[config.mk]
export PLATFORM = asap7
export DESIGN_NAME = reg_stream_fifo
export DESIGN_NICKNAME = d
export VERILOG_FILES = /design/src/rtl/reg_stream_fifo_pkg.sv /design/src/rtl/reg_stream_fifo_mem.sv /design/src/rtl/reg_stream_fifo.sv
export SDC_FILE = /design/constraint.sdc
export NUM_CORES = 1
export LEC_CHECK = 0
export BUFFER_PORTS_ARGS = -buffer_cell BUFx3_ASAP7_75t_R
export CAP_MARGIN = 20
export CORE_MARGIN = 1
export CORE_UTILIZATION = 45
export CORNER = WC
export CTS_CLUSTER_DIAMETER = 20
export DETAILED_ROUTE_END_ITERATION = 12
export GPL_TIMING_DRIVEN = 0
export PLACE_DENSITY = 0.65
export SLEW_MARGIN = 20
export SYNTH_ARGS = -nofsm -noshare
export SYNTH_HDL_FRONTEND = slang
export SYNTH_SLANG_ARGS = --single-unit
[constraint.sdc]
# times in ps, capacitances in fF
create_clock -name CLK -period 1425 [get_ports CLK]
set_input_delay 71.25 -clock CLK [delete_from_list [all_inputs] [get_ports CLK]]
set_output_delay 71.25 -clock CLK [all_outputs]
set_load 2 [all_outputs]
[src/rtl/reg_stream_fifo_pkg.sv]
// Shared definitions for the register stream FIFO and the downstream
// reset-to-constant data register stage.
//   STREAM_WIDTH  data width of the stream
//   STREAM_INIT   value the downstream register resets to; the FIFO shows
//                 it on O_data whenever it is empty
//   clog2_count   bits needed to hold an occupancy of 0..depth
package reg_stream_fifo_pkg;

    localparam int                    STREAM_WIDTH = 8;
    localparam logic [STREAM_WIDTH-1:0] STREAM_INIT  = 8'hDE;

    function automatic int clog2_count(input int depth);
        return $clog2(depth + 1);
    endfunction

endpackage

[src/rtl/reg_stream_fifo_mem.sv]
// Storage array for reg_stream_fifo: DEPTH x WIDTH registers, one synchronous
// write port and one asynchronous read port. The array has no reset, so its
// contents are undefined until written.
// Ports:
//   clk    clock
//   we     write enable
//   waddr  write address
//   wdata  write data
//   raddr  read address
//   rdata  read data (combinational from raddr)
module reg_fifo_mem #(
    parameter int WIDTH = 8,
    parameter int DEPTH = 4,
    parameter int AW    = $clog2(DEPTH)
) (
    input  logic             clk,
    input  logic             we,
    input  logic [AW-1:0]    waddr,
    input  logic [WIDTH-1:0] wdata,
    input  logic [AW-1:0]    raddr,
    output logic [WIDTH-1:0] rdata
);

    logic [WIDTH-1:0] mem [DEPTH];

    always_ff @(posedge clk) begin
        if (we) begin
            mem[waddr] <= wdata;
        end
    end

    assign rdata = mem[raddr];

endmodule

[src/rtl/reg_stream_fifo.sv]
// First-word-fall-through valid/ready FIFO feeding the reset-to-constant data
// register stage. The head word is visible on O_data while O_valid is high;
// when empty, O_data shows INIT, the same constant the downstream register
// resets to.
// Ports:
//   CLK      clock, all state updates on the rising edge
//   RESET    synchronous active-high reset
//   I_data   write data
//   I_valid  producer offers I_data
//   I_ready  FIFO can accept (not full)
//   O_data   head entry, or INIT when empty
//   O_valid  head entry valid (not empty)
//   O_ready  consumer takes the head this cycle
//   count    current occupancy, 0..DEPTH
module reg_stream_fifo
    import reg_stream_fifo_pkg::*;
#(
    parameter int               WIDTH = STREAM_WIDTH,
    parameter int               DEPTH = 4,
    parameter logic [WIDTH-1:0] INIT  = STREAM_INIT
) (
    input  logic                          CLK,
    input  logic                          RESET,
    input  logic [WIDTH-1:0]              I_data,
    input  logic                          I_valid,
    output logic                          I_ready,
    output logic [WIDTH-1:0]              O_data,
    output logic                          O_valid,
    input  logic                          O_ready,
    output logic [clog2_count(DEPTH)-1:0] count
);

    localparam int AW = $clog2(DEPTH);
    localparam int CW = clog2_count(DEPTH);
    localparam logic [CW-1:0] FULL_CNT = CW'(DEPTH);

    logic [AW-1:0]    wr_ptr_q, wr_ptr_d;
    logic [AW-1:0]    rd_ptr_q, rd_ptr_d;
    logic [CW-1:0]    count_q, count_d;
    logic             push, pop;
    logic [WIDTH-1:0] rdata;

    // Ready/valid depend only on the registered count, so there is no
    // combinational path from I_valid/O_ready back to them.
    assign I_ready = (count_q != FULL_CNT);
    assign O_valid = (count_q != '0);
    assign push    = I_valid & I_ready;
    assign pop     = O_valid & O_ready;

    always_comb begin
        wr_ptr_d = wr_ptr_q;
        rd_ptr_d = rd_ptr_q;
        count_d  = count_q;
        if (push) begin
            wr_ptr_d = wr_ptr_q + AW'(1);
        end
        if (pop) begin
            rd_ptr_d = rd_ptr_q + AW'(1);
        end
        if (push && !pop) begin
            count_d = count_q + CW'(1);
        end else if (pop && !push) begin
            count_d = count_q - CW'(1);
        end
    end

    always_ff @(posedge CLK) begin
        if (RESET) begin
            wr_ptr_q <= '0;
            rd_ptr_q <= '0;
            count_q  <= '0;
        end else begin
            wr_ptr_q <= wr_ptr_d;
            rd_ptr_q <= rd_ptr_d;
            count_q  <= count_d;
        end
    end

    // Writes are suppressed during reset so a reset cycle performs no push.
    reg_fifo_mem #(
        .WIDTH (WIDTH),
        .DEPTH (DEPTH),
        .AW    (AW)
    ) u_mem (
        .clk   (CLK),
        .we    (push & ~RESET),
        .waddr (wr_ptr_q),
        .wdata (I_data),
        .raddr (rd_ptr_q),
        .rdata (rdata)
    );

    assign O_data = (count_q == '0) ? INIT : rdata;
    assign count  = count_q;

endmodule

==> results.tsv, run 1 <==
stage	metric	value	unit
status	status	finished clean	
setup_path	reg2reg start	count[0]	
die	Die X	10.5	microns
run	Max Cap Viol	0	
place	GPL Wtd Cong	0.524	
sta	final hold vios	0	
setup_path	Critical Path RT	1482	ps
sta	skew final	6.71	ps
min_path	hold-critical path depth	2	
sta	final worst slack	853	ps
sta	min Tclk post-route	572	ps
sta	post-route clock period utilization	40.1	%
yosys	Ys Warns	1	
setup_path	critical path cell sequence	AND2x2, BUFx3, NAND2x1, OA211x2, BUFx2, FAx1, INVx1, OR3x1, AND4x1, AOI21x1	
clock_network	clock-pin transition on the worst setup and hold timing paths	53	ps
yosys	Syn Area/Cell	0.129	sq um
clock_network	root buf cell	BUFx2	
setup_path	slowest stage delay, CP	146	ps
grt	vias in the first global route	2064	
sta	fmax	1750	MHz
yosys	Post-Synthesis Cells	253	
sta	unrepaired setup endpoints after global routing	false	
min_path	worst hold path endpoint	u_mem.mem[1][0]	
grt	GRT Total Usage	7.39	%
route	Post-route DRC	0	
power	Power Dens Cells	3830	mW/mm^2
sta	relative slew slack	53.1	%
clock_network	CTS Buf Count	5	
clock_network	worst-skew pair later-pin latency	78	ps
grt	largest net degree at the start of global routing	12	
layout	antenna cell count	0	
power	Power Total	142	uW
route	routed via count	2250	
die	core footprint	71.0	sq um
grt	remaining global-route overflow	0	
die	Die ar.	111	sq um
sta	final setup violating endpoints	0	
layout	share of cells above drive strength 1	38.2	%
setup_path	CP Launch Type	register	
layout	P&R area growth vs syn	13.3	%
clock_network	Clock Tree Buf Depth	2	
route	Post-DRT Antenna Nets	0	
setup_path	CP top delay family	simple AND/OR/NAND/NOR gates	
yosys	FF+latch count, synth	41	
die	IO Pins	25	
setup_path	Crit-path slowest cell	DFFHQNx1	
min_path	worst hold-check path type	input pin to register	
power	LEAKAGE	438	nW
route	drt pass-1 iters	2	
clock_network	CTS H-tree lvls	2	
grt	first-pass GRT wire length	1.01	mm
clock_network	CTS tree	done	
yosys	Distinct cells, synth	29	
setup_path	CP Data Arrival Time	629	ps
setup_path	r2r endpoint	count[2]	
place	Setup WS pre-CTS	861	ps
route	drt initial violations	70	
die	Rows	31	
route	drt wl/cell	1.88	microns
clock_network	post-CTS setup buffer count	0	
setup_path	Crit Path Category	register to register	
setup_path	FF-to-FF path depth	10	
setup_path	worst-path fanout max	10	
power	VDD IR max	0.729	mV
layout	non-filler cells, final	345	
clock_network	CTS sink cnt	41	
yosys	post-synthesis sequential area ratio	36.6	%
place	placed insts	337	
die	Die Y	10.5	microns
setup_path	reg2reg setup slack	853	ps
setup_path	critical path buffer and inverter count	3	
setup_path	critical path endpoint category	register	
die	initial core utilization	46.1	%
route	drt via density	6.52	
place	port buffer count	22	
sta	Worst-Margin Slew	150	ps
sta	Fin Setup TNS	0	ps
route	routed wire length	650	microns
layout	nets	296	
place	hpwl dp	480	microns
sta	hold slack	19.4	ps
sta	fin. max-slew vios	0	
min_path	hold path startpoint	I_data[0]	
yosys	Syn Nets	266	
yosys	cell area after synthesis	32.7	sq um
## stage by stage
stage	util (%)	instance area (sq um)
4_1_cts	52.2	37.1
3_3_place_gp	51.3	36.4
6_report	52.2	37.1
2_1_floorplan	-	32.7
3_5_place_dp	51.3	36.4
5_1_grt	52.2	37.1
## area by class of cell
cell class              count  area [sq um]
fillers                   388          33.9
multi-input cells         148          16.4
flip-flops and latches     41          12.0
plain buffers              19          2.36
inverters                  45          2.03
repair buffers             23          2.00
well taps                  62          1.81
clock buffers               7         0.554
## routing by layer
metal | GRT usage, % | wire length, microns | part of all wire, %
M7 | 0 | 0 | 0
M6 | 0 | 0 | 0
M5 | 2.10 | 17 | 2.6
M4 | 2.24 | 53 | 8.2
M3 | 15.1 | 316 | 49
M2 | 16.4 | 263 | 40
## sequential cells by signal, indices dropped and copies added (netlist names), named ones only
| signal | count |
|---|---|
| u_mem.mem | 32 |
| wr_ptr_q | 2 |
| count | 3 |
| rd_ptr_q | 2 |
## synth_stat cells
cell | n | area share (%)
NAND3x2 | 4 | 3.6
XNOR2x2 | 2 | 0.98
BUFx4f | 1 | 0.36
BUFx2 | 10 | 2.2
NOR3x1 | 3 | 1.5
AOI21x1 | 12 | 4.3
BUFx12f | 4 | 3.2
AND3x1 | 1 | 0.27
INVx1 | 43 | 5.8
AND2x4 | 1 | 0.45
AO21x2 | 20 | 6.2
FAx1 | 1 | 0.62
OR4x1 | 2 | 0.62
AND4x1 | 26 | 8.1
BUFx3 | 2 | 0.53
AO221x1 | 6 | 2.7
NOR2x1 | 1 | 0.27
AO21x1 | 12 | 3.2
INVx2 | 1 | 0.18
AND2x2 | 6 | 1.6
DFFHQNx1 | 41 | 37
OR3x1 | 5 | 1.3
BUFx6f | 2 | 0.89
OA21x2 | 9 | 2.8
OR5x1 | 2 | 0.71
OA211x2 | 14 | 5.0
INVx4 | 1 | 0.27
NAND2x1 | 20 | 5.3
NAND2x2 | 1 | 0.45
## placed cells by master (no fill, tap or decap), types with 5 or more instances in the layout
cell      instances
BUFx2            17
AO21x2           20
AOI21x1          12
AO221x1           6
AND4x1           26
DFFHQNx1         41
OA211x2          14
NAND2x1          20
OA21x2            9
INVx1            43
BUFx3            24
AND2x2            6
OR3x1             5
AO21x1           12
## power breakdown
group | switching (mW) | total [mW] | internal (mW)
registers | 0.00901 | 0.0574 | 0.0482
clock network | 0.00796 | 0.0123 | 0.00434
logic | 0.0322 | 0.0721 | 0.0396
total | 0.0491 | 0.142 | 0.0922
## logic make-up after synthesis
logic type	synth area share, %
DFF	36.6
buffers and inverters	13.4
and+or+nand+nor	24.2
AOI/OAI and AO/OA	24.2
xor gates and xnor gates	0.981
adders and majority gates	0.624
## how the worst max path moves through the flow
| stage | startpoint | end | slack [ps] | depth (start not counted) |
|---|---|---|---|---|
| finish | count[0] | count[2] | 853 | 10 |
| detailed placement | count[0] | count[2] | 861 | 10 |
| floorplan | count[0] | count[2] | 890 | 10 |
| CTS | count[0] | count[2] | 852 | 10 |
| global route | count[0] | count[2] | 831 | 10 |
| global placement | count[0] | count[2] | 866 | 10 |
## repair_timing
| action | in CTS | in global routing |
|---|---|---|
| endpoints found under the hold margin | 4 | 0 |
| gates resized for setup | 0 | 0 |
| hold buffers | 1 | 0 |
Note: power is estimated with default switching activity, not from simulation.
==> inputs of run 2 (changes only) <==
==> constraint.sdc (replaced) <==
# times in ps, capacitances in fF
create_clock -name CLK -period 570 [get_ports CLK]
set_input_delay 28.5 -clock CLK [delete_from_list [all_inputs] [get_ports CLK]]
set_output_delay 28.5 -clock CLK [all_outputs]
set_load 2 [all_outputs]
==> results.tsv, run 2 (same netlist as run 1, synthesis figures left out) <==
stage	metric	value	unit
status	status	finished clean	
grt	vias in the first global route	2111	
route	drt pass-1 iters	2	
route	drt via density	6.43	
clock_network	worst-skew pair later-pin latency	78	ps
power	LEAKAGE	454	nW
setup_path	reg2reg setup slack	26	ps
min_path	hold path startpoint	I_data[2]	
clock_network	CTS tree	done	
die	core footprint	71.0	sq um
setup_path	reg2reg start	count[0]	
die	initial core utilization	46.1	%
clock_network	Clock Tree Buf Depth	2	
setup_path	Crit-path slowest cell	DFFHQNx2	
route	routed via count	2323	
min_path	worst hold path endpoint	u_mem.mem[1][2]	
layout	P&R area growth vs syn	17.0	%
setup_path	CP top delay family	simple AND/OR/NAND/NOR gates	
power	Power Dens Cells	9290	mW/mm^2
sta	fin. max-slew vios	0	
setup_path	slowest stage delay, CP	129	ps
power	VDD IR max	1.82	mV
route	routed wl M4	49	microns
clock_network	CTS sink cnt	41	
sta	final hold vios	0	
die	IO Pins	25	
place	DP Area	36.4	sq um
setup_path	critical path buffer and inverter count	3	
layout	post-route cell area	38.3	sq um
layout	Largest register FFs	32	
clock_network	CTS Buf Count	5	
route	M3 WL	327	microns
die	Die Y	10.5	microns
route	routed wire length	661	microns
clock_network	root buf cell	BUFx2	
setup_path	Critical Path RT	627	ps
place	port buffer count	22	
grt	largest net degree at the start of global routing	12	
place	GPL Wtd Cong	0.524	
sta	final worst slack	26.4	ps
place	Setup WS pre-CTS	5.99	ps
setup_path	CP Launch Type	register	
sta	skew final	6.87	ps
clock_network	clock-pin transition on the worst setup and hold timing paths	53	ps
layout	Largest Register	u_mem.mem	
layout	most common cell after layout, fill and taps aside	INVx1	
layout	share of cells above drive strength 1	42.1	%
grt	GRT Total Usage	7.49	%
place	hpwl dp	480	microns
setup_path	critical path endpoint category	register	
setup_path	FF-to-FF path depth	10	
setup_path	Crit Path Category	register to register	
layout	antenna cell count	0	
min_path	worst hold-check path type	input pin to register	
sta	final setup violating endpoints	0	
clock_network	CTS H-tree lvls	2	
sta	relative slew slack	65.5	%
route	Post-DRT Antenna Nets	0	
min_path	hold-critical path depth	3	
sta	unrepaired setup endpoints after global routing	false	
route	drt initial violations	59	
die	Rows	31	
die	Die ar.	111	sq um
grt	first-pass GRT wire length	1.03	mm
layout	nets	312	
route	drt wl/cell	1.83	microns
sta	post-route clock period utilization	95.4	%
route	Post-route DRC	0	
die	Die X	10.5	microns
route	M2 wire length	268	microns
grt	remaining global-route overflow	0	
setup_path	CP Data Arrival Time	601	ps
setup_path	critical path cell sequence	AND2x2, BUFx3, NAND2x1, OA211x2, BUFx2, FAx1, INVx1, OR3x1, AND4x1, AOI21x1	
setup_path	r2r endpoint	count[2]	
setup_path	worst-path fanout max	10	
run	Max Cap Viol	0	
sta	min Tclk post-route	544	ps
sta	fmax	1840	MHz
sta	Fin Setup TNS	0	ps
sta	hold slack	4.96	ps
layout	most frequent cells in the layout	43 x INVx1, 39 x DFFHQNx1, 33 x BUFx2, 26 x AND4x1, 24 x BUFx3	
sta	Worst-Margin Slew	111	ps
==> run 2: cell types whose count changed in the layout (fill, tap and decap cells not counted), sizes merged <==
cell,change
BUF,+16
==> run 2: how the worst max path moves through the flow <==
stage | from | slack [ps] | cells after the start | to
2_1_floorplan | count[0] | 35 | 10 | count[2]
3_3_place_gp | count[0] | 11 | 10 | count[2]
3_5_place_dp | count[0] | 6 | 10 | count[2]
4_1_cts | count[1] | 1 | 10 | count[2]
5_1_grt | count[0] | 7 | 10 | count[2]
6_report | count[0] | 26 | 10 | count[2]
==> run 2: power breakdown <==
part | internal, mW | total (mW) | leakage, nW | switching [mW]
logic | 0.100 | 0.181 | 329 | 0.0808
clock network | 0.0108 | 0.0308 | 7.54 | 0.0200
registers | 0.121 | 0.144 | 118 | 0.0225
==> run 2: cell type report <==
| type | instances | area (sq um) |
|---|---|---|
| fill | 381 | 32.7 |
| multi-input combinational | 148 | 16.4 |
| sequential | 41 | 12.0 |
| timing repair buffer | 39 | 3.16 |
| buffer | 19 | 2.36 |
| inverter | 45 | 2.03 |
| tap | 62 | 1.81 |
| clock buffer | 7 | 0.554 |
==> run 2: metrics by stage <==
stage	util [%]	cells	total power, mW
6_report	53.9	361	0.355
4_1_cts	53.3	355	0.356
2_1_floorplan	-	253	0.288
5_1_grt	53.9	361	0.369
3_5_place_dp	51.3	337	0.327
3_3_place_gp	51.3	337	0.326
==> run 2: layer usage <==
layer  GRT usage (%)  vias to the layer above  share of wire [%]
M7                 0                        -                  0
M6                 0                        0                  0
M5              2.03                        0                2.3
M4              2.02                       14                7.4
M3              15.6                      100                 49
M2              16.6                     1256                 41
M1                 -                      953                  -
==> run 2: worst reg2reg max path: stages, from the launching register on <==
cell	delay [ps]
DFFHQNx2	129
AND2x2	50
BUFx3	38
NAND2x1	29
OA211x2	59
BUFx2	33
FAx1	55
INVx1	33
OR3x1	49
AND4x1	30
AOI21x1	18
==> run 2: what timing repair did <==
action | in CTS | in global routing
setup endpoints to repair | 1 | 1
resized for setup | 1 | 1
hold buffers | 11 | 6
pin swaps | 0 | 0
setup buffers | 0 | 0
hold endpoints to repair | 33 | 6
